This design was run with modified .lib files in place of the original ASAP7 PDK's. Gate delays, capacitances and power were changed (see the excerpt below), so these are not the results of the original ASAP7. The PDK's .lef, .gds and wire RC files are unchanged.

[src/rtl/orbit_pkg.sv]
// Shared types and constants for the orbit period detector.
package orbit_pkg;

  typedef enum logic [1:0] {
    EMPTY,
    SEARCH,
    LOCKED
  } state_t;

  localparam int DEFAULT_DEPTH   = 16;
  localparam int DEFAULT_CONFIRM = 4;

  localparam logic [15:0] TCOUNT_MAX = 16'hFFFF;

endpackage

[src/rtl/orbit_period_detector_if.sv]
// Sample input and status output bundle of the orbit period detector.
interface orbit_period_detector_if
  import orbit_pkg::*;
#(
  parameter int DEPTH = DEFAULT_DEPTH
) ();

  localparam int PW = $clog2(DEPTH + 1);

  logic          sample_valid;
  logic [7:0]    sample;
  logic          locked;
  logic [PW-1:0] period;
  logic          fixed_point;
  logic          lock_pulse;
  logic          lost_pulse;
  logic [15:0]   transient_count;

  modport master (
    output sample_valid, sample,
    input  locked, period, fixed_point, lock_pulse, lost_pulse, transient_count
  );

  modport slave (
    input  sample_valid, sample,
    output locked, period, fixed_point, lock_pulse, lost_pulse, transient_count
  );

endinterface

[src/rtl/orbit_match_encoder.sv]
// Compares a new sample against the stored history and reports the
// shortest lag at which it repeats.
module orbit_match_encoder #(
  parameter int DEPTH = 16,
  parameter int PW    = $clog2(DEPTH + 1)
) (
  input  logic [DEPTH-1:0][7:0] hist,
  input  logic [PW-1:0]         fill,
  input  logic [7:0]            sample,
  output logic [DEPTH-1:0]      match,
  output logic [PW-1:0]         first
);

  // NOTE: every output gets a default before the loops so no latch is inferred.
  always_comb begin
    match = '0;
    first = '0;
    for (int i = 0; i < DEPTH; i++) begin
      match[i] = (hist[i] == sample) && (i < int'(fill));
    end
    // Scan from the oldest entry down so the lowest matching lag wins.
    for (int i = DEPTH - 1; i >= 0; i--) begin
      if (match[i]) first = PW'(i + 1);
    end
  end

endmodule

[src/rtl/orbit_period_detector.sv]
// Classifies an 8-bit map orbit: finds the shortest repetition period,
// locks after CONFIRM full periods and flags departure from the cycle.
module orbit_period_detector
  import orbit_pkg::*;
#(
  parameter int DEPTH   = DEFAULT_DEPTH,
  parameter int CONFIRM = DEFAULT_CONFIRM
) (
  input  logic                    clk,
  input  logic                    reset,
  input  logic                    clear,
  orbit_period_detector_if.slave  bus
);

  localparam int PW = $clog2(DEPTH + 1);
  localparam int RW = $clog2(DEPTH * CONFIRM + 1);

  state_t                state, state_n;
  logic [DEPTH-1:0][7:0] hist;
  logic [PW-1:0]         fill, fill_n;
  logic [PW-1:0]         cand, cand_n;
  logic [RW-1:0]         run, run_n;
  logic [PW-1:0]         period, period_n;
  logic                  locked, locked_n;
  logic                  fixed_point, fixed_point_n;
  logic                  lock_pulse, lock_pulse_n;
  logic                  lost_pulse, lost_pulse_n;
  logic [15:0]           tcount, tcount_n;

  logic [DEPTH-1:0] match;
  logic [PW-1:0]    first;
  logic [7:0]       cand_word, period_word;
  logic             cand_hit;
  logic [PW-1:0]    sel_cand;
  logic [RW-1:0]    sel_run;
  logic             sel_lock;
  logic [15:0]      tcount_inc;

  orbit_match_encoder #(
    .DEPTH (DEPTH),
    .PW    (PW)
  ) u_match (
    .hist   (hist),
    .fill   (fill),
    .sample (bus.sample),
    .match  (match),
    .first  (first)
  );

  // History word at lag cand and at lag period; lag 0 selects nothing.
  always_comb begin
    cand_word   = '0;
    period_word = '0;
    for (int i = 0; i < DEPTH; i++) begin
      if (int'(cand) == i + 1)   cand_word   = hist[i];
      if (int'(period) == i + 1) period_word = hist[i];
    end
  end

  // Search rule: keep the current candidate while it matches, otherwise
  // reselect the shortest matching lag. Shared by SEARCH and loss of lock.
  always_comb begin
    cand_hit = (cand != '0) && (cand_word == bus.sample);
    if (cand_hit) begin
      sel_cand = cand;
      sel_run  = run + RW'(1);
    end else begin
      sel_cand = first;
      sel_run  = (match != '0) ? RW'(1) : '0;
    end
    sel_lock   = (sel_cand != '0) && (int'(sel_run) == int'(sel_cand) * CONFIRM);
    tcount_inc = (tcount == TCOUNT_MAX) ? tcount : tcount + 16'd1;
  end

  always_comb begin
    state_n       = state;
    fill_n        = fill;
    cand_n        = cand;
    run_n         = run;
    period_n      = period;
    locked_n      = locked;
    fixed_point_n = fixed_point;
    lock_pulse_n  = 1'b0;
    lost_pulse_n  = 1'b0;
    tcount_n      = tcount;

    if (bus.sample_valid) begin
      fill_n = (fill == PW'(DEPTH)) ? fill : fill + PW'(1);
      unique case (state)
        EMPTY: begin
          state_n  = SEARCH;
          cand_n   = '0;
          run_n    = '0;
          tcount_n = tcount_inc;
        end
        SEARCH: begin
          cand_n   = sel_cand;
          run_n    = sel_run;
          tcount_n = tcount_inc;
          if (sel_lock) begin
            state_n       = LOCKED;
            locked_n      = 1'b1;
            period_n      = sel_cand;
            fixed_point_n = (sel_cand == PW'(1));
            lock_pulse_n  = 1'b1;
          end
        end
        LOCKED: begin
          if (period_word != bus.sample) begin
            state_n       = SEARCH;
            locked_n      = 1'b0;
            period_n      = '0;
            fixed_point_n = 1'b0;
            lost_pulse_n  = 1'b1;
            cand_n        = sel_cand;
            run_n         = sel_run;
            tcount_n      = 16'd1;
            if (sel_lock) begin
              state_n       = LOCKED;
              locked_n      = 1'b1;
              period_n      = sel_cand;
              fixed_point_n = (sel_cand == PW'(1));
              lock_pulse_n  = 1'b1;
            end
          end
        end
        default: state_n = EMPTY;
      endcase
    end
  end

  // NOTE: sequential state uses non-blocking assignments only.
  always_ff @(posedge clk) begin
    if (reset || clear) begin
      state <= EMPTY;
    end else begin
      state <= state_n;
    end
  end

  always_ff @(posedge clk) begin
    if (reset || clear) begin
      fill        <= '0;
      cand        <= '0;
      run         <= '0;
      period      <= '0;
      locked      <= 1'b0;
      fixed_point <= 1'b0;
      lock_pulse  <= 1'b0;
      lost_pulse  <= 1'b0;
      tcount      <= '0;
    end else begin
      fill        <= fill_n;
      cand        <= cand_n;
      run         <= run_n;
      period      <= period_n;
      locked      <= locked_n;
      fixed_point <= fixed_point_n;
      lock_pulse  <= lock_pulse_n;
      lost_pulse  <= lost_pulse_n;
      tcount      <= tcount_n;
    end
  end

  // NOTE: the history is not reset; entries at or beyond fill are masked out.
  always_ff @(posedge clk) begin
    if (!reset && !clear && bus.sample_valid) begin
      hist <= {hist[DEPTH-2:0], bus.sample};
    end
  end

  assign bus.locked          = locked;
  assign bus.period          = period;
  assign bus.fixed_point     = fixed_point;
  assign bus.lock_pulse      = lock_pulse;
  assign bus.lost_pulse      = lost_pulse;
  assign bus.transient_count = tcount;

endmodule

[src/flat_wrapper.sv]
// flat-port wrapper written by rule: the top's interface ports become plain ports
module orbit_period_detector_flat import orbit_pkg::*;
#(
  parameter int DEPTH   = DEFAULT_DEPTH,
  parameter int CONFIRM = DEFAULT_CONFIRM
)
  (clk, reset, clear, bus_sample_valid, bus_sample, bus_locked, bus_period, bus_fixed_point, bus_lock_pulse, bus_lost_pulse, bus_transient_count);
  orbit_period_detector_if #(.DEPTH(DEPTH)) bus_i ();
  input  logic clk;
  input  logic reset;
  input  logic clear;
  input wire logic [$bits(bus_i.sample_valid)-1:0] bus_sample_valid;
  input wire logic [$bits(bus_i.sample)-1:0] bus_sample;
  output wire logic [$bits(bus_i.locked)-1:0] bus_locked;
  output wire logic [$bits(bus_i.period)-1:0] bus_period;
  output wire logic [$bits(bus_i.fixed_point)-1:0] bus_fixed_point;
  output wire logic [$bits(bus_i.lock_pulse)-1:0] bus_lock_pulse;
  output wire logic [$bits(bus_i.lost_pulse)-1:0] bus_lost_pulse;
  output wire logic [$bits(bus_i.transient_count)-1:0] bus_transient_count;
  assign bus_i.sample_valid = bus_sample_valid;
  assign bus_i.sample = bus_sample;
  assign bus_locked = bus_i.locked;
  assign bus_period = bus_i.period;
  assign bus_fixed_point = bus_i.fixed_point;
  assign bus_lock_pulse = bus_i.lock_pulse;
  assign bus_lost_pulse = bus_i.lost_pulse;
  assign bus_transient_count = bus_i.transient_count;
  orbit_period_detector #(.DEPTH(DEPTH), .CONFIRM(CONFIRM)) u_core (.clk(clk), .reset(reset), .clear(clear), .bus(bus_i));
endmodule
[config.mk]
export PLATFORM = asap7
export DESIGN_NAME = orbit_period_detector_flat
export DESIGN_NICKNAME = d
export VERILOG_FILES = /design/src/rtl/orbit_pkg.sv /design/src/rtl/orbit_period_detector_if.sv /design/src/rtl/orbit_match_encoder.sv /design/src/rtl/orbit_period_detector.sv /design/src/flat_wrapper.sv
export SDC_FILE = /design/constraint.sdc
export NUM_CORES = 1
export LEC_CHECK = 0
export BUFFER_PORTS_ARGS = -buffer_cell BUFx2_ASAP7_75t_R
export CORE_MARGIN = 1
export CORE_UTILIZATION = 60
export CORNER = TC
export DETAILED_ROUTE_END_ITERATION = 8
export HOLD_SLACK_MARGIN = 12.0
export PLACE_DENSITY_LB_ADDON = 0.05
export SYNTH_ARGS = -nofsm -noshare
export SYNTH_HDL_FRONTEND = slang
export SYNTH_SLANG_ARGS = --single-unit
export TC_NLDM_LIB_FILES = /design/modified/asap7sc7p5t_AO_RVT_TT_nldm_211120.lib /design/modified/asap7sc7p5t_INVBUF_RVT_TT_nldm_220122.lib /design/modified/asap7sc7p5t_OA_RVT_TT_nldm_211120.lib /design/modified/asap7sc7p5t_SIMPLE_RVT_TT_nldm_211120.lib /design/modified/asap7sc7p5t_SEQ_RVT_TT_nldm_220123.lib
[constraint.sdc]
# times in ps, capacitances in fF
create_clock -name clk -period 1120 [get_ports clk]
set_clock_uncertainty 10 [all_clocks]
set_input_delay 168 -clock clk [delete_from_list [all_inputs] [get_ports clk]]
set_output_delay 168 -clock clk [all_outputs]
set_load 0.5 [all_outputs]
[asap7_excerpts/config.mk]
# Some lines of asap7/config.mk
# A value set with ?= is a default, which the design's own settings replace.
export DONT_USE_CELLS          = *x1p*_ASAP7* *xp*_ASAP7*
export DONT_USE_CELLS          += SDF* ICG*
export MIN_ROUTING_LAYER       ?= M2
export MIN_CLK_ROUTING_LAYER   ?= M4
export MAX_ROUTING_LAYER       ?= M7
[asap7_excerpts/tech.lef]
# Some lines of asap7/lef/asap7_tech_1x_201209.lef
LAYER M1
  TYPE ROUTING ;
  DIRECTION VERTICAL ;
  PITCH 0.036 ;
  WIDTH 0.018 ;
END M1
LAYER M2
  TYPE ROUTING ;
  DIRECTION HORIZONTAL ;
  WIDTH 0.018 ;
  PITCH 0.045 0.036 ;
END M2
LAYER M3
  TYPE ROUTING ;
  DIRECTION VERTICAL ;
  PITCH 0.036 ;
  WIDTH 0.018 ;
END M3
LAYER M4
  TYPE ROUTING ;
  DIRECTION HORIZONTAL ;
  PITCH 0.048 ;
  WIDTH 0.024 ;
END M4
LAYER M5
  TYPE ROUTING ;
  DIRECTION VERTICAL ;
  PITCH 0.048 ;
  WIDTH 0.024 ;
END M5
LAYER M6
  TYPE ROUTING ;
  DIRECTION HORIZONTAL ;
  PITCH 0.064 ;
  WIDTH 0.032 ;
END M6
LAYER M7
  TYPE ROUTING ;
  DIRECTION VERTICAL ;
  PITCH 0.064 ;
  WIDTH 0.032 ;
  TYPE ROUTING ;
  DIRECTION VERTICAL ;
END M7
# Some lines of asap7/lef/asap7sc7p5t_28_R_1x_220121a.lef
SITE asap7sc7p5t
  CLASS CORE ;
  SIZE 0.054 BY 0.270 ;
END asap7sc7p5t
[asap7_excerpts/setRC.tcl]
# Some lines of asap7/setRC.tcl
# kohm/um and fF/um, for estimates until the routed wires are extracted.
set_layer_rc -layer M2 -resistance 4.62311E-02 -capacitance 1.84542E-01
set_layer_rc -layer M3 -resistance 3.63251E-02 -capacitance 1.53955E-01
set_layer_rc -layer M4 -resistance 2.03083E-02 -capacitance 1.89434E-01
set_layer_rc -layer M5 -resistance 1.93005E-02 -capacitance 1.71593E-01
set_layer_rc -layer M6 -resistance 1.18619E-02 -capacitance 1.76146E-01
set_layer_rc -layer M7 -resistance 1.25311E-02 -capacitance 1.47030E-01
set_wire_rc -signal -resistance 3.23151E-02 -capacitance 1.73323E-01
set_wire_rc -clock -resistance 5.13971E-02 -capacitance 1.44549E-01
[asap7_excerpts/modified/cells.lib]
/* modified .lib (not the original values) */
/* Excerpt of the modified library that the flow read. It holds, for a selection of cell families,
   the type with the most instances after synthesis of run 1. Some cells of the worst setup path
   after synthesis of run 1 are included. Some of that path's arcs have their delay table, with only
   the index points near the path's slews and loads. Where several tables fit an arc's edges, the
   slowest sets its delay; tables that set no delay on this path are left out. The other tables are
   samples, cut to their first index points. All files have the units and conditions of the first.
   Everything else is left out. */
/* /design/modified/asap7sc7p5t_AO_RVT_TT_nldm_211120.lib (modified) */
library (asap7sc7p5t_AO_RVT_TT_nldm_211120) {
  delay_model : table_lookup;
  capacitive_load_unit (1,ff);
  leakage_power_unit : "1pW";
  time_unit : "1ps";
  voltage_unit : "1V";
  nom_voltage : 0.7;
  lu_table_template (delay_template_7x7_x1) {
    variable_1 : input_net_transition;
    variable_2 : total_output_net_capacitance;
  }
  power_lut_template (power_template_7x7_x1) {
    variable_1 : input_transition_time;
    variable_2 : total_output_net_capacitance;
  }
  cell (AOI21x1_ASAP7_75t_R) {
    area : 0.11664;
    leakage_power () {
      value : 109.185;
    }
    pin (Y) {
      direction : output;
      function : "(!A1 * !B) + (!A2 * !B)";
      max_capacitance : 23.04;
      timing () {
        related_pin : "A1";
        timing_sense : negative_unate;
        timing_type : combinational;
        cell_rise (delay_template_7x7_x1) {
          index_1 ("5, 10");
          index_2 ("0.36, 0.72");
          values ( \
            "4.85215, 5.75957", \
            "5.59279, 6.49159" \
          );
        }
      }
      internal_power () {
        related_pin : "B";
        when : "(!A1 * !A2)";
        rise_power (power_template_7x7_x1) {
          index_1 ("5, 10, 20");
          index_2 ("0.36, 0.72");
          values ( \
            "0.25112, 0.255028", \
            "0.245433, 0.250293", \
            "0.245174, 0.245113" \
          );
        }
      }
    }
    pin (A1) {
      direction : input;
      capacitance : 1.62428;
      rise_capacitance : 1.60429;
      fall_capacitance : 1.62428;
    }
    pin (A2) {
      direction : input;
      capacitance : 1.4064;
      rise_capacitance : 1.4064;
      fall_capacitance : 1.4052;
    }
    pin (B) {
      direction : input;
      capacitance : 1.65618;
      rise_capacitance : 1.65618;
      fall_capacitance : 1.6533;
    }
  }
}
/* /design/modified/asap7sc7p5t_INVBUF_RVT_TT_nldm_220122.lib (modified) */
library (asap7sc7p5t_INVBUF_RVT_TT_nldm_211120) {
  lu_table_template (delay_template_7x7_x1) {
    variable_1 : input_net_transition;
    variable_2 : total_output_net_capacitance;
  }
  cell (BUFx2_ASAP7_75t_R) {
    area : 0.0729;
    leakage_power () {
      value : 120.055;
    }
    pin (Y) {
      direction : output;
      function : "A";
      max_capacitance : 92.16;
      timing () {
        related_pin : "A";
        timing_sense : positive_unate;
        timing_type : combinational;
        cell_rise (delay_template_7x7_x1) {
          index_1 ("5, 10, 20, 40, 80");
          index_2 ("2.88, 5.76, 11.52, 23.04");
          values ( \
            "17.0106, 22.0294, 31.6379, 50.6075", \
            "18.4453, 23.5561, 33.1074, 52.0561", \
            "21.1775, 26.1741, 35.7231, 54.711", \
            "25.7632, 30.812, 40.4018, 59.341", \
            "31.945, 37.0305, 46.6718, 65.6557" \
          );
        }
      }
    }
    pin (A) {
      direction : input;
      capacitance : 0.55565;
      rise_capacitance : 0.55565;
      fall_capacitance : 0.555599;
    }
  }
  cell (INVx1_ASAP7_75t_R) {
    area : 0.04374;
    leakage_power () {
      value : 65.4833;
    }
    pin (Y) {
      direction : output;
      function : "!A";
      max_capacitance : 46.08;
      timing () {
        related_pin : "A";
        timing_sense : negative_unate;
        timing_type : combinational;
        cell_fall (delay_template_7x7_x1) {
          index_1 ("10, 20");
          index_2 ("1.44, 2.88, 5.76");
          values ( \
            "10.3628, 15.1335, 24.6322", \
            "13.6418, 18.7697, 28.2509" \
          );
        }
      }
    }
    pin (A) {
      direction : input;
      capacitance : 0.874098;
      rise_capacitance : 0.874098;
      fall_capacitance : 0.873702;
    }
  }
}
/* /design/modified/asap7sc7p5t_OA_RVT_TT_nldm_211120.lib (modified) */
library (asap7sc7p5t_OA_RVT_TT_nldm_211120) {
  lu_table_template (delay_template_7x7_x1) {
    variable_1 : input_net_transition;
    variable_2 : total_output_net_capacitance;
  }
  cell (OA211x2_ASAP7_75t_R) {
    area : 0.11664;
    pin (Y) {
      direction : output;
      function : "(A1 * B * C) + (A2 * B * C)";
      max_capacitance : 92.16;
      timing () {
        related_pin : "B";
        timing_sense : positive_unate;
        timing_type : combinational;
        when : "(A1 * A2 * C)";
        cell_fall (delay_template_7x7_x1) {
          index_1 ("5, 10");
          index_2 ("1.44, 2.88, 5.76");
          values ( \
            "29.8265, 33.2342, 38.6981", \
            "31.3101, 34.7464, 40.1781" \
          );
        }
      }
    }
    pin (A1) {
      direction : input;
      capacitance : 0.566187;
      rise_capacitance : 0.560423;
      fall_capacitance : 0.566187;
    }
    pin (A2) {
      direction : input;
      capacitance : 0.599613;
      rise_capacitance : 0.599315;
      fall_capacitance : 0.599613;
    }
    pin (B) {
      direction : input;
      capacitance : 0.456822;
      rise_capacitance : 0.456822;
      fall_capacitance : 0.449557;
    }
    pin (C) {
      direction : input;
      capacitance : 0.469167;
      rise_capacitance : 0.469167;
      fall_capacitance : 0.459193;
    }
  }
  cell (OA21x2_ASAP7_75t_R) {
    area : 0.10206;
    leakage_power () {
      value : 142.258;
    }
    pin (Y) {
      direction : output;
      function : "(A1 * B) + (A2 * B)";
      max_capacitance : 92.16;
    }
    pin (A1) {
      direction : input;
      capacitance : 0.643433;
      rise_capacitance : 0.634688;
      fall_capacitance : 0.643433;
    }
    pin (A2) {
      direction : input;
      capacitance : 0.678474;
      rise_capacitance : 0.677352;
      fall_capacitance : 0.678474;
    }
    pin (B) {
      direction : input;
      capacitance : 0.664279;
      rise_capacitance : 0.664279;
      fall_capacitance : 0.655529;
    }
  }
}
/* /design/modified/asap7sc7p5t_SIMPLE_RVT_TT_nldm_211120.lib (modified) */
library (asap7sc7p5t_SIMPLE_RVT_TT_nldm_211120) {
  lu_table_template (delay_template_7x7_x1) {
    variable_1 : input_net_transition;
    variable_2 : total_output_net_capacitance;
  }
  power_lut_template (power_template_7x7_x1) {
    variable_1 : input_transition_time;
    variable_2 : total_output_net_capacitance;
  }
  cell (AND3x1_ASAP7_75t_R) {
    area : 0.08748;
    leakage_power () {
      value : 109.828;
    }
    pin (Y) {
      direction : output;
      function : "(A * B * C)";
      max_capacitance : 46.08;
    }
    pin (A) {
      direction : input;
      capacitance : 0.707706;
      rise_capacitance : 0.706922;
      fall_capacitance : 0.707706;
    }
    pin (B) {
      direction : input;
      capacitance : 0.663618;
      rise_capacitance : 0.663618;
      fall_capacitance : 0.649321;
    }
    pin (C) {
      direction : input;
      capacitance : 0.662748;
      rise_capacitance : 0.662748;
      fall_capacitance : 0.647132;
    }
  }
  cell (AND4x1_ASAP7_75t_R) {
    area : 0.10206;
    pin (Y) {
      direction : output;
      function : "(A * B * C * D)";
      max_capacitance : 46.08;
      timing () {
        related_pin : "D";
        timing_sense : positive_unate;
        timing_type : combinational;
        cell_fall (delay_template_7x7_x1) {
          index_1 ("10, 20, 40");
          index_2 ("1.44, 2.88, 5.76");
          values ( \
            "15.1767, 18.8546, 25.9042", \
            "17.8606, 21.5435, 28.5866", \
            "22.3303, 26.0519, 33.1052" \
          );
        }
      }
    }
    pin (A) {
      direction : input;
      capacitance : 0.713544;
      rise_capacitance : 0.712156;
      fall_capacitance : 0.713544;
    }
    pin (B) {
      direction : input;
      capacitance : 0.663025;
      rise_capacitance : 0.663025;
      fall_capacitance : 0.649403;
    }
    pin (C) {
      direction : input;
      capacitance : 0.659165;
      rise_capacitance : 0.659165;
      fall_capacitance : 0.643308;
    }
    pin (D) {
      direction : input;
      capacitance : 0.681335;
      rise_capacitance : 0.681335;
      fall_capacitance : 0.665762;
    }
  }
  cell (NAND2x1_ASAP7_75t_R) {
    area : 0.08748;
    leakage_power () {
      value : 147.802;
    }
    pin (Y) {
      direction : output;
      function : "(!A) + (!B)";
      max_capacitance : 46.08;
      timing () {
        related_pin : "B";
        timing_sense : negative_unate;
        timing_type : combinational;
        cell_rise (delay_template_7x7_x1) {
          index_1 ("5, 10, 20, 40");
          index_2 ("1.44, 2.88");
          values ( \
            "7.11921, 10.7533", \
            "8.16453, 11.8062", \
            "10.4035, 14.0439", \
            "13.9576, 18.5294" \
          );
        }
      }
    }
    pin (A) {
      direction : input;
      capacitance : 1.15851;
      rise_capacitance : 1.15851;
      fall_capacitance : 1.11615;
    }
    pin (B) {
      direction : input;
      capacitance : 1.15869;
      rise_capacitance : 1.15695;
      fall_capacitance : 1.15869;
    }
  }
  cell (NOR2x1_ASAP7_75t_R) {
    area : 0.08748;
    leakage_power () {
      value : 145.251;
    }
    pin (Y) {
      direction : output;
      function : "(!A * !B)";
      max_capacitance : 46.08;
      timing () {
        related_pin : "A";
        timing_sense : negative_unate;
        timing_type : combinational;
        cell_rise (delay_template_7x7_x1) {
          index_1 ("5, 10");
          index_2 ("0.72, 1.44");
          values ( \
            "8.54645, 11.13", \
            "9.93105, 12.535" \
          );
        }
      }
    }
    pin (A) {
      direction : input;
      capacitance : 1.49203;
      rise_capacitance : 1.43598;
      fall_capacitance : 1.49203;
    }
    pin (B) {
      direction : input;
      capacitance : 1.5156;
      rise_capacitance : 1.5156;
      fall_capacitance : 1.51192;
    }
  }
  cell (OR3x1_ASAP7_75t_R) {
    area : 0.08748;
    leakage_power () {
      value : 159.046;
    }
    pin (Y) {
      direction : output;
      function : "(A) + (B) + (C)";
      max_capacitance : 46.08;
      timing () {
        related_pin : "B";
        timing_sense : positive_unate;
        timing_type : combinational;
        cell_fall (delay_template_7x7_x1) {
          index_1 ("5, 10, 20");
          index_2 ("0.72, 1.44, 2.88");
          values ( \
            "24.6872, 27.9263, 33.2523", \
            "25.7135, 28.9406, 34.2846", \
            "27.8695, 31.0979, 36.4388" \
          );
        }
      }
    }
    pin (A) {
      direction : input;
      capacitance : 0.851773;
      rise_capacitance : 0.851773;
      fall_capacitance : 0.848753;
    }
    pin (B) {
      direction : input;
      capacitance : 0.796409;
      rise_capacitance : 0.78011;
      fall_capacitance : 0.796409;
    }
    pin (C) {
      direction : input;
      capacitance : 0.796821;
      rise_capacitance : 0.779001;
      fall_capacitance : 0.796821;
    }
  }
  cell (XNOR2x2_ASAP7_75t_R) {
    area : 0.16038;
    leakage_power () {
      value : 238.902;
    }
    pin (Y) {
      direction : output;
      function : "(A * B) + (!A * !B)";
      max_capacitance : 92.16;
      timing () {
        related_pin : "B";
        timing_sense : negative_unate;
        timing_type : combinational;
        when : "!A";
        cell_fall (delay_template_7x7_x1) {
          index_1 ("40, 80");
          index_2 ("1.44, 2.88");
          values ( \
            "32.8862, 35.7254", \
            "37.2771, 40.0957" \
          );
        }
      }
      internal_power () {
        related_pin : "B";
        when : "!A";
        rise_power (power_template_7x7_x1) {
          index_1 ("5, 10");
          index_2 ("1.44, 2.88, 5.76");
          values ( \
            "0.274227, 0.278616, 0.282929", \
            "0.27201, 0.276217, 0.280372" \
          );
        }
      }
    }
    pin (A) {
      direction : input;
      capacitance : 1.45898;
      rise_capacitance : 1.45259;
      fall_capacitance : 1.45898;
    }
    pin (B) {
      direction : input;
      capacitance : 1.41052;
      rise_capacitance : 1.41052;
      fall_capacitance : 1.25365;
    }
  }
}
/* /design/modified/asap7sc7p5t_SEQ_RVT_TT_nldm_220123.lib (modified) */
library (asap7sc7p5t_SEQ_RVT_TT_nldm_220123) {
  lu_table_template (delay_template_7x7) {
    variable_1 : input_net_transition;
    variable_2 : total_output_net_capacitance;
  }
  power_lut_template (passive_power_template_7x1) {
    variable_1 : input_transition_time;
  }
  cell (DFFHQNx1_ASAP7_75t_R) {
    area : 0.2916;
    leakage_power () {
      value : 209.061;
    }
    pin (QN) {
      direction : output;
      function : "IQN";
      max_capacitance : 46.08;
      timing () {
        related_pin : "CLK";
        timing_sense : non_unate;
        timing_type : rising_edge;
        cell_rise (delay_template_7x7) {
          index_1 ("5, 10");
          index_2 ("0.72, 1.44, 2.88");
          values ( \
            "30.9445, 34.1606, 39.3986", \
            "32.0835, 35.3032, 40.5423" \
          );
        }
      }
    }
    pin (CLK) {
      direction : input;
      capacitance : 0.569683;
      rise_capacitance : 0.56936;
      fall_capacitance : 0.569683;
      internal_power () {
        when : "(!D * !QN)";
        fall_power (passive_power_template_7x1) {
          index_1 ("5, 10");
          values ( \
            "0.453331, 0.45062" \
          );
        }
      }
    }
    pin (D) {
      direction : input;
      capacitance : 0.670586;
      rise_capacitance : 0.670586;
      fall_capacitance : 0.666847;
    }
    ff (IQN,IQNN) {
      clocked_on : "CLK";
      next_state : "!D";
    }
  }
}
(results with the modified .lib)
# Cells and area after synthesis of run 1, for the excerpt's cell types
# synth_cell_usage
lib_cell	n	area_um2
BUFx2	177	12.903
DFFHQNx1	172	50.155
AND3x1	153	13.384
AOI21x1	120	13.997
XNOR2x2	109	17.481
INVx1	76	3.324
OR3x1	70	6.124
OA21x2	64	6.532
NAND2x1	45	3.937
AND4x1	41	4.184
OA211x2	38	4.432
NOR2x1	28	2.449
types not in the excerpt (33)	469	55.564
all cells	1562	194.468

# Slew, load and delay along the worst setup path after synthesis of run 1
# OpenSTA, ideal clock, no wires.
# synth_launch
path_type	input to register
port_arrival_ps	168.0
# synth_arcs
lib_cell	pins	edges	input_slew_ps	fanout	output_load_fF	cell_delay_ps
BUFx2	A to Y	rise to rise	0.0	5	5.76	20.5
BUFx2	A to Y	rise to rise	24.0	10	13.35	39.7
BUFx2	A to Y	rise to rise	51.3	10	11.76	42.6
XNOR2x2	B to Y	rise to fall	45.8	1	0.79	32.3
OR4x1	B to Y	fall to fall	7.8	1	0.80	31.8
OR3x1	B to Y	fall to fall	13.1	2	2.03	31.8
NAND2x1	B to Y	fall to rise	18.6	3	2.19	12.0
INVx1	A to Y	rise to fall	16.3	3	2.11	14.8
AND4x1	D to Y	fall to fall	18.0	3	2.40	19.8
AND2x2	B to Y	fall to fall	14.3	3	2.75	18.6
OR5x1	B to Y	fall to fall	10.5	1	1.25	40.3
BUFx6f	A to Y	fall to fall	18.2	6	6.30	19.2
OR3x1	C to Y	fall to fall	9.9	1	0.45	24.9
OA211x2	B to Y	fall to fall	9.4	1	0.68	29.3
OA21x2	A2 to Y	fall to fall	11.0	1	0.67	20.0
# synth_capture
t_arrival_ps	565.6
required_ps	1106.4
slack_ps	540.8

(results with the modified .lib)
==> results.sh, run 1 <==
export IMPL_synth_top_cell_by_area="DFFHQNx1"
export IMPL_globalRouteTotalUtil=0.1464
export IMPL_clockPowerShare=0.348
export IMPL_holdBufCountCts=0
export IMPL_core_rowCount=66
export IMPL_core_region_area_um2=319.5
export IMPL_power_density_mw_per_mm2=2535
export IMPL_power_leakage_nw=192.9
export IMPL_endpoints_failing_hold=0
export IMPL_design_die_area_um2=400.1
export IMPL_cts_htree_levels=4
export IMPL_final_min_period_over_clock_period=0.5726
export IMPL_irDropWorstVdd_uv=1330
export IMPL_cp_start_kind="flip-flop"
export IMPL_synth_warning_count=1
export IMPL_cts_clk_slew_worst_paths_ps=15
export IMPL_cts_repair_resize_count=0
export IMPL_tritoncts="built"
export IMPL_cpLargestDelayFamily="simple AND/OR/NAND/NOR gates"
export IMPL_switching_power_mw=0.1877
export IMPL_synthArstFlopShare=0
export IMPL_post_drt_wl_per_cell_um=3.179
export IMPL_tritoncts_num_buffers=17
export IMPL_timing_worst_setup_path_type="reg2reg"
export IMPL_floorplan_initialDensity=0.6087
export IMPL_critical_path_rt_ps=1179
export IMPL_ctsLongestPathBuffers=2
export IMPL_critical_path_reg2reg_endpoint="u_core.state[0]"
export IMPL_cp_slowest_stage_delay_ps=104
export IMPL_cp_common_cell="OA211x2"
export IMPL_r2r_start="u_core.cand[1]"
export IMPL_routed_via_count=14725
export IMPL_post_synth_num_cell_types=45
export IMPL_power_report_internal_total_mw=0.2985
export IMPL_yosysTopAreaCellShare=0.2579
export IMPL_yosys_top_cells_area="DFFHQNx1 26%, XNOR2x2 9.0%, AOI21x1 7.2%"
export IMPL_maxSlewViolCount=0
export IMPL_postSynthCellCount=1562
export IMPL_timing_critical_path_fanout_max=27
export IMPL_finalSetupViolations=0
export IMPL_hp_start="u_core.hist[127]"
export IMPL_fraction_of_layout_instances_using_a_drive_strength_above_1=0.3255
export IMPL_number_of_detailed_routing_iterations_run_before_antenna_repair=4
export IMPL_die_height_um=20.00
export IMPL_setup_worst_path_end_class="flip-flop"
export IMPL_drcViolationCount=0
export IMPL_prevailing_post_synth_register_cell="DFFHQNx1"
export IMPL_yosys_register_bits=172
export IMPL_insertion_delay_ps=75
export IMPL_timing_critical_path_cells="INVx2 > OR5x1 > OR2x2 > OA211x2 > OA211x2 > XOR2x2 > AND5x2 > NAND2x2 > AND2x2 > OR5x1 > OR3x1 > OA211x2 > OA21x2"
export IMPL_number_of_global_route_vias_before_repair=12316
export IMPL_n_fill_cell=1770
export IMPL_worstHoldEndpoint="u_core.hist[127]"
export IMPL_flow_area_growth_from_synthesis_pct=-1.327
export IMPL_fin_tns_setup_ps=0
export IMPL_max_frequency_mhz=1559
export IMPL_post_route_min_period_ps=641.4
export IMPL_power_frac_comb=0.172
export IMPL_grt_first_pass_wirelength_um=7305
export IMPL_whs_path_depth=1
export IMPL_reg2reg_setup_slack_ps=479
export IMPL_post_dp_hpwl_um=3644
export IMPL_rsz0062_at_grt="false"
export IMPL_final_design_area_no_fill_um2=191.9
export IMPL_yosysSeqAreaShare=0.2579
export IMPL_critical_path_slowest_cell="DFFHQNx1"
export IMPL_worstHoldPathType="reg2reg"
export IMPL_grt_remaining_overflow=0
export IMPL_switching_share_of_power=0.3859
export IMPL_worst_ep_arrival_time_ps=700
export IMPL_reg2regPathDepth=13
export IMPL_cts_root_buffer_cell="BUFx4"
export IMPL_avgSynthCellArea_um2=0.1245
export IMPL_gp_congestion=0.6650
export IMPL_die_width_um=20.00
export IMPL_postRouteWirelength_um=5001
export IMPL_antenna_diode_count=0
export IMPL_drtAntennaViolNets=0
export IMPL_post_synth_instance_area_um2=194.5
export IMPL_postSynthNetCount=1574
export IMPL_critical_path_buf_inv_count=1
export IMPL_max_slew_headroom=0.1961
export IMPL_max_cap_violations=0
export IMPL_clkSinkCount=172
export IMPL_vias_per_cell=9.361
export IMPL_ios=37
export IMPL_status="complete, no violations"
export IMPL_pwr_share_seq=0.480
export IMPL_num_nets_final=1440
export IMPL_grt_start_max_net_pins=78
export IMPL_placedInstanceArea_um2=186.7
export IMPL_worst_pin_slew_ps=257.2
export IMPL_post_cts_repair_setup_buffers=0
export IMPL_drt_iter0_drc=454
export IMPL_io_buffer_count=36
[metal layers]
layer / GRT usage / wire length (um)
M6: 0 / 9
M2: 0.3402 / 1807
M5: 0.02940 / 117
M7: 0 / 0
M4: 0.03571 / 543
M3: 0.3033 / 2524
[power by group through the flow]
stage               clock network [mW]  logic, mW  registers (mW)
finish                           0.170     0.0836           0.233
CTS                              0.171     0.0830           0.233
floorplan                            0      0.119           0.198
global route                     0.176     0.0867           0.235
detailed placement                   0     0.0828           0.237
global placement                     0     0.0819           0.237
[placed cells by master, fill, tap and decap left out, types with 38 or more instances in the layout]
master	n
AND2x2	47
AND3x1	153
AND4x1	41
AO21x1	79
AOI21x1	120
DFFHQNx1	172
INVx1	76
NAND2x1	45
OA211x2	38
OA21x2	64
OR3x1	70
OR4x1	59
XNOR2x2	109
[cell type report]
class / instances / area [um^2] / share of cell area
clock inverter: 12 / 0.9040 / 0.004711
tap: 132 / 3.849 / 0.02006
timing repair buffer: 43 / 3.368 / 0.01755
multi-input combinational: 1110 / 125.5 / 0.6539
sequential: 172 / 50.16 / 0.2614
inverter: 84 / 3.805 / 0.01983
clock buffer: 20 / 4.330 / 0.02257
[worst register-to-register path, stage delays in order, from the launching register on]
cell	delay, ps
DFFHQNx1	104
INVx2	81
OR5x1	78
OR2x2	33
OA211x2	31
OA211x2	32
XOR2x2	28
AND5x2	40
NAND2x2	25
AND2x2	26
OR5x1	63
OR3x1	33
OA211x2	31
OA21x2	21
[Yosys cell counts, types with 45 or more instances]
| cell type | n |
|---|---|
| DFFHQNx1 | 172 |
| INVx1 | 76 |
| AND2x2 | 47 |
| AOI21x1 | 120 |
| OR3x1 | 70 |
| OA21x2 | 64 |
| OR4x1 | 59 |
| AO21x1 | 79 |
| XNOR2x2 | 109 |
| BUFx2 | 177 |
| AND3x1 | 153 |
| NAND2x1 | 45 |
[per-stage QoR]
stage	hold WS [ps]	util	std cells	power [mW]	worst slack [ps]
after floorplan	31.27	-	1562	0.3168	540.8
after global placement	34.32	0.5842	1541	0.3191	495.7
after detailed placement	34.05	0.5842	1541	0.3200	491.3
after CTS	34.02	0.6006	1573	0.4863	489.2
after global routing	35.15	0.6006	1573	0.4974	467.1
final	34.96	0.6006	1573	0.4864	478.6
[how the worst max path moves through the flow]
stage	start	end	slack (ps)	cells after the start
after floorplan	bus_sample[2]	u_core.state[0]	541	15
after global placement	bus_sample[2]	u_core.state[0]	496	13
after detailed placement	bus_sample[2]	u_core.state[0]	491	13
after CTS	u_core.cand[1]	u_core.state[0]	489	13
after global routing	u_core.cand[1]	u_core.state[0]	467	13
final	u_core.cand[1]	u_core.state[0]	479	13
[logic make-up after synthesis]
| family | count (synthesis) | synth area share |
|---|---|---|
| AND/OR/NAND/NOR | 536 | 0.2641 |
| flip-flops | 172 | 0.2579 |
| buffers and inverters | 280 | 0.09687 |
| AO/OA/AOI/OAI | 429 | 0.2615 |
| XOR/XNOR | 145 | 0.1196 |
[flip-flops by register name (all words and copies together), names as in the netlist]
signal	flops
u_core.bus.fixed_point	1
u_core.bus.lock_pulse	1
u_core.bus.locked	1
u_core.bus.lost_pulse	1
u_core.bus.period	5
u_core.bus.transient_count	16
u_core.cand	5
u_core.fill	5
u_core.hist	128
u_core.run	7
u_core.state	2
Note: power is estimated with default switching activity, not from simulation.
==> run 2: changes to the inputs <==
==> constraint.sdc (replaced) <==
# times in ps, capacitances in fF
create_clock -name clk -period 609 [get_ports clk]
set_clock_uncertainty 10 [all_clocks]
set_input_delay 91.35 -clock clk [delete_from_list [all_inputs] [get_ports clk]]
set_output_delay 91.35 -clock clk [all_outputs]
set_load 0.5 [all_outputs]
(results with the modified .lib)
==> run 2 against run 1 <==
  * Non-clock buffer count up 34
  * Cell area up 1.6%
  * First-iteration DRC count grew 15%
  * Clock power grew 83%
  * Worst hold slack improved by 0.25 ps
  * Utilization grew 0.94 points
  * Maximum frequency rose by 11%
  * Register-to-register slack worse by 450 ps
  * Global-route usage grew 0.14 points
  * Sequential power grew 84%
  * Sequential share of layout area fell by 0.40 points
  * Critical path type unchanged
  * Largest cell class unchanged
==> results.sh, run 2 (synthesis gave the netlist of run 1 again) <==
export IMPL_power_density_mw_per_mm2=4606
export IMPL_post_dp_hpwl_um=3753
export IMPL_design_die_area_um2=400.1
export IMPL_num_nets_final=1474
export IMPL_drcViolationCount=0
export IMPL_finalSetupViolations=0
export IMPL_holdBufCountCts=0
export IMPL_number_of_detailed_routing_iterations_run_before_antenna_repair=4
export IMPL_fraction_of_layout_instances_using_a_drive_strength_above_1=0.3410
export IMPL_grt_first_pass_wirelength_um=7394
export IMPL_cts_repair_resize_count=0
export IMPL_cts_root_buffer_cell="BUFx4"
export IMPL_insertion_delay_ps=75
export IMPL_irDropWorstVdd_uv=1998
export IMPL_post_drt_wl_per_cell_um=3.128
export IMPL_fin_tns_setup_ps=0
export IMPL_timing_critical_path_fanout_max=15
export IMPL_tritoncts_num_buffers=17
export IMPL_maxSlewViolCount=0
export IMPL_timing_critical_path_cells="INVx2 > OR5x1 > OR2x2 > OA211x2 > OA211x2 > XOR2x2 > AND5x2 > NAND2x2 > AND2x2 > OR5x1 > OR3x1 > OA211x2 > OA21x2"
export IMPL_floorplan_initialDensity=0.6087
export IMPL_reg2regPathDepth=13
export IMPL_status="complete, no violations"
export IMPL_max_frequency_mhz=1728
export IMPL_post_cts_repair_setup_buffers=0
export IMPL_core_rowCount=66
export IMPL_grt_start_max_net_pins=77
export IMPL_endpoints_failing_hold=0
export IMPL_critical_path_slowest_cell="OR5x1"
export IMPL_antenna_diode_count=0
export IMPL_die_width_um=20.00
export IMPL_globalRouteTotalUtil=0.1479
export IMPL_hp_start="u_core.hist[123]"
export IMPL_die_height_um=20.00
export IMPL_whs_path_depth=1
export IMPL_layout_setup_ws_ps=30.19
export IMPL_cts_htree_levels=4
export IMPL_drtAntennaViolNets=0
export IMPL_ctsLongestPathBuffers=2
export IMPL_final_min_period_over_clock_period=0.9504
export IMPL_critical_path_rt_ps=667
export IMPL_cp_common_cell="OA211x2"
export IMPL_routed_via_count=15006
export IMPL_worst_ep_arrival_time_ps=637
export IMPL_drt_iter0_drc=521
export IMPL_largest_register_ff_count=128
export IMPL_vias_per_cell=9.338
export IMPL_core_region_area_um2=319.5
export IMPL_clkSinkCount=172
export IMPL_layout_common_cells="172 x DFFHQNx1, 153 x AND3x1, 120 x AOI21x1, 109 x XNOR2x2, 79 x AO21x1"
export IMPL_io_buffer_count=36
export IMPL_rsz0062_at_grt="false"
export IMPL_cts_clk_slew_worst_paths_ps=15
export IMPL_critical_path_reg2reg_endpoint="u_core.state[0]"
export IMPL_tritoncts="built"
export IMPL_cp_slowest_stage_delay_ps=73
export IMPL_n_fill_cell=1705
export IMPL_max_cap_violations=0
export IMPL_cp_start_kind="flip-flop"
export IMPL_worstHoldEndpoint="u_core.hist[123]"
export IMPL_flow_area_growth_from_synthesis_pct=0.2098
export IMPL_ios=37
export IMPL_power_leakage_nw=197.6
export IMPL_ff_latch_area_um2=50.16
export IMPL_post_route_min_period_ps=578.8
export IMPL_reg2reg_setup_slack_ps=30
export IMPL_r2r_start="u_core.cand[1]"
export IMPL_worstHoldPathType="reg2reg"
export IMPL_postRouteWirelength_um=5027
export IMPL_max_slew_headroom=0.2043
export IMPL_regMostFlops="u_core.hist"
export IMPL_number_of_global_route_vias_before_repair=12621
export IMPL_timing_worst_setup_path_type="reg2reg"
export IMPL_gp_congestion=0.6734
export IMPL_most_common_library_cell_in_the_layout_ignoring_fill_and_taps="DFFHQNx1"
export IMPL_post_place_ws_ps=47.05
export IMPL_multi_input_comb_area_um2=125.5
export IMPL_worst_pin_slew_ps=254.6
export IMPL_setup_worst_path_end_class="flip-flop"
export IMPL_grt_remaining_overflow=0
==> run 2: changes by cell type in the layout (fill, tap and decap cells not counted), sizes merged <==
cell,change
BUF,+37
INV,-3
==> run 2: layer usage <==
metal  vias to the layer above  wire, um  track usage
M7                           -         0            0
M6                           0         0            0
M5                           0       118      0.02960
M4                         128       566      0.03513
M3                        1183      2539       0.3089
M2                        8268      1802       0.3413
M1                        5427         -            -
==> run 2: worst max path at each step <==
stage / start / endpoint / slack (ps) / depth (start not counted)
2_1_floorplan: bus_sample[2] / u_core.state[0] / 106 / 15
3_3_place_gp: u_core.cand[1] / u_core.state[0] / 53 / 13
3_5_place_dp: u_core.cand[1] / u_core.state[0] / 47 / 13
4_1_cts: u_core.cand[1] / u_core.state[0] / 41 / 13
5_1_grt: u_core.cand[1] / u_core.state[0] / 23 / 13
6_report: u_core.cand[1] / u_core.state[0] / 30 / 13
==> run 2: power breakdown <==
part / internal, mW / switching (mW)
Clock: 0.157 / 0.154
Sequential: 0.323 / 0.106
Combinational: 0.0713 / 0.0858
Total: 0.552 / 0.346
==> run 2: critical path: cells and delay by family, from the launching register on <==
kind            cells  cell delay [ps]
flops               1               68
simple gates        7              288
xor+xnor            1               28
compound gates      4              113
buf+inv             1               54
==> run 2: cell type report <==
class	instances	area share
Sequential cell	172	0.2574
Multi-Input combinational cell	1110	0.6439
Clock buffer	23	0.02297
Clock inverter	9	0.003965
Inverter	84	0.01953
Timing Repair Buffer	77	0.03255
Tap cell	132	0.01975
==> run 2: stage by stage <==
step           instances  power (mW)    util  cell area, um^2  hold slack (ps)
2_1_floorplan       1562      0.5824       -            194.5            31.27
6_report            1607      0.8976  0.6100            194.9            35.21
3_3_place_gp        1575      0.5908  0.5936            189.6            34.49
5_1_grt             1607      0.9176  0.6100            194.9            36.25
4_1_cts             1607      0.8979  0.6100            194.9            34.92
3_5_place_dp        1575      0.5924  0.5936            189.6            34.70
==> run 3: changes to the inputs <==
--- a/config.mk
+++ b/config.mk
@@ -14,5 +14,7 @@
 export PLACE_DENSITY_LB_ADDON = 0.05
 export SYNTH_ARGS = -nofsm -noshare
 export SYNTH_HDL_FRONTEND = slang
+export SYNTH_HIERARCHICAL = 1
+export SYNTH_MINIMUM_KEEP_SIZE = 0
 export SYNTH_SLANG_ARGS = --single-unit
 export TC_NLDM_LIB_FILES = /design/modified/asap7sc7p5t_AO_RVT_TT_nldm_211120.lib /design/modified/asap7sc7p5t_INVBUF_RVT_TT_nldm_220122.lib /design/modified/asap7sc7p5t_OA_RVT_TT_nldm_211120.lib /design/modified/asap7sc7p5t_SIMPLE_RVT_TT_nldm_211120.lib /design/modified/asap7sc7p5t_SEQ_RVT_TT_nldm_220123.lib
(results with the modified .lib)
==> run 3 against run 2 <==
  * Worst setup slack improved by 25 ps
  * Clock power fell by 2%
  * Largest power group unchanged
  * Clock-buffer cell count fell by 4
  * Combinational power rose by 59%
==> results.sh, run 3 <==
export IMPL_status="complete, no violations"
export IMPL_tritoncts="built"
export IMPL_timing_worst_setup_path_type="reg2reg"
export IMPL_cts_htree_levels=4
export IMPL_fin_tns_setup_ps=0
export IMPL_irDropWorstVdd_uv=2541
export IMPL_post_route_min_period_ps=553.6
export IMPL_num_nets_final=1543
export IMPL_fraction_of_layout_instances_using_a_drive_strength_above_1=0.3711
export IMPL_yosys_top_cells_area="DFFHQNx1 26%, XNOR2x2 9.1%, OA21x2 9.0%"
export IMPL_critPathLaunch="u_core/bus.period[2]"
export IMPL_worstHoldPathType="reg2reg"
export IMPL_power_density_mw_per_mm2=4759
export IMPL_synth_top_cells_by_count="189 x INVx1, 181 x OR3x1, 172 x DFFHQNx1"
export IMPL_prevailing_post_synth_register_cell="DFFHQNx1"
export IMPL_io_buffer_count=36
export IMPL_grt_start_max_net_pins=92
export IMPL_reg2regPathDepth=13
export IMPL_die_height_um=19.87
export IMPL_synthArstFlopShare=0
export IMPL_flow_area_growth_from_synthesis_pct=1.514
export IMPL_regMostFlops="u_core/hist"
export IMPL_design_die_area_um2=394.7
export IMPL_maxSlewViolCount=0
export IMPL_max_cap_violations=0
export IMPL_ios=37
export IMPL_yosys_register_bits=172
export IMPL_rsz0062_at_grt="false"
export IMPL_post_dp_hpwl_um=3894
export IMPL_tritoncts_num_buffers=17
export IMPL_max_frequency_mhz=1806
export IMPL_die_width_um=19.87
export IMPL_final_design_area_no_fill_um2=194.5
export IMPL_insertion_delay_ps=75
export IMPL_grt_remaining_overflow=0
export IMPL_r2r_start="u_core/bus.period[2]"
export IMPL_postSynthCellCount=1566
export IMPL_cts_repair_resize_count=0
export IMPL_synth_warning_count=34
export IMPL_worst_pin_slew_ps=241.7
export IMPL_number_of_detailed_routing_iterations_run_before_antenna_repair=4
export IMPL_post_synth_instance_area_um2=191.6
export IMPL_critical_path_reg2reg_endpoint="u_core/bus.transient_count[4]"
export IMPL_yosys_cell_count_top_type="INVx1"
export IMPL_finish_utilization=0.6218
export IMPL_holdBufCountCts=0
export IMPL_avgSynthCellArea_um2=0.1223
export IMPL_drtAntennaViolNets=0
export IMPL_number_of_global_route_vias_before_repair=12864
export IMPL_critical_path_rt_ps=669
export IMPL_grt_first_pass_wirelength_um=7545
export IMPL_power_leakage_nw=196.1
export IMPL_synth_top_cell_by_area="DFFHQNx1"
export IMPL_post_synth_num_cell_types=55
export IMPL_worst_hold_slack_ps=27.63
export IMPL_drcViolationCount=0
export IMPL_cts_clk_slew_worst_paths_ps=17
export IMPL_cp_start_kind="flip-flop"
export IMPL_yosysTopAreaCellShare=0.2618
export IMPL_endpoints_failing_hold=0
export IMPL_most_common_library_cell_in_the_layout_ignoring_fill_and_taps="INVx1"
export IMPL_globalRouteTotalUtil=0.1587
export IMPL_vias_per_cell=9.090
export IMPL_antenna_diode_count=0
export IMPL_post_cts_repair_setup_buffers=0
export IMPL_postSynthNetCount=1578
export IMPL_drt_iter0_drc=495
export IMPL_setup_worst_path_end_class="flip-flop"
export IMPL_cts_root_buffer_cell="BUFx4"
export IMPL_yosysSeqAreaShare=0.2618
export IMPL_core_region_area_um2=312.7
export IMPL_ctsLongestPathBuffers=2
export IMPL_max_slew_headroom=0.2446
export IMPL_final_min_period_over_clock_period=0.9090
export IMPL_crit_path_end="u_core/bus.transient_count[4]"
export IMPL_gp_congestion=0.6803
export IMPL_post_drt_wl_per_cell_um=3.125
export IMPL_clkSinkCount=172
export IMPL_reg2reg_setup_slack_ps=55
export IMPL_core_rowCount=65
export IMPL_placedInstanceArea_um2=189.1
export IMPL_finalSetupViolations=0
export IMPL_floorplan_initialDensity=0.6125
export IMPL_timing_critical_path_fanout_max=15
export IMPL_layout_common_cells="188 x INVx1, 181 x OR3x1, 172 x DFFHQNx1, 168 x OA21x2, 109 x XNOR2x2"
export IMPL_postRouteWirelength_um=5232
export IMPL_routed_via_count=15216
export IMPL_largest_register_ff_count=128
export IMPL_worst_ep_arrival_time_ps=614
==> run 3: cell types whose count changed after synthesis, sizes merged, moves of 14 or more <==
cell   previous run  this run
INV              84       202
OAI22             2        19
BUF             196       125
AND3            153        55
XOR2             36        20
OA21             64       168
AND2             47        33
OR3              70       182
AOI21           120        12
AO22             17         2
==> run 3: through the flow <==
step | setup slack, ps | std cells | power [mW]
6_report | 55.43 | 1674 | 0.9254
5_1_grt | 54.42 | 1674 | 0.9460
4_1_cts | 65.94 | 1674 | 0.9219
3_5_place_dp | 71.48 | 1642 | 0.6215
3_3_place_gp | 78.45 | 1642 | 0.6210
2_1_floorplan | 150.7 | 1566 | 0.5839
==> run 3: where the power goes <==
group / total [mW] / internal (mW) / switching, mW
Clock: 0.306 / 0.139 / 0.167
Sequential: 0.370 / 0.320 / 0.0506
Combinational: 0.249 / 0.0834 / 0.165
Total: 0.925 / 0.543 / 0.383
==> run 3: worst min-delay path by stage <==
stage	startpoint	end	slack (ps)	cells after the start
2_1_floorplan	u_core/bus.fixed_point	u_core/bus.fixed_point	26	1
3_3_place_gp	u_core/bus.locked	u_core/bus.locked	28	1
3_5_place_dp	u_core/bus.locked	u_core/bus.locked	28	1
4_1_cts	u_core/bus.locked	u_core/bus.locked	28	1
5_1_grt	u_core/bus.fixed_point	u_core/bus.fixed_point	30	1
6_report	u_core/bus.locked	u_core/bus.locked	28	1
==> run 3: kinds of logic after synthesis <==
group,share of synthesized area
DFF,0.2618
and+or+nand+nor,0.2608
buffers and inverters,0.1136
xor gates and xnor gates,0.1146
AOI/OAI and AO/OA,0.2491
==> run 3: cell type report <==
| cell class | count | area (um^2) |
|---|---|---|
| Tap cell | 130 | 3.791 |
| Fill cell | 1704 | 118.3 |
| Timing Repair Buffer | 71 | 6.386 |
| Clock inverter | 13 | 1.575 |
| Sequential cell | 172 | 50.16 |
| Clock buffer | 19 | 3.805 |
| Multi-Input combinational cell | 1067 | 119.6 |
| Inverter | 202 | 9.113 |
==> run 3: critical path, cell delays in order, from the launching register on <==
cell and delay (ps):
DFFHQNx1 66, OR2x6 42, OR4x1 63, OA22x2 35, OA211x2 32, OA211x2 35, XNOR2x1 17, OR3x1 30
OR4x1 48, OA211x2 54, NAND2x2 30, OR5x2 36, XNOR2x2 28, AND2x2 14
==> run 3: layer usage <==
layer	vias to the layer above	GRT usage	routed length [um]	share of wire
M1	5430	-	-	-
M2	8298	0.3589	1833	0.35
M3	1321	0.3238	2549	0.49
M4	167	0.04515	652	0.12
M5	0	0.04370	196	0.037
M6	0	0	0	0
M7	-	0	0	0
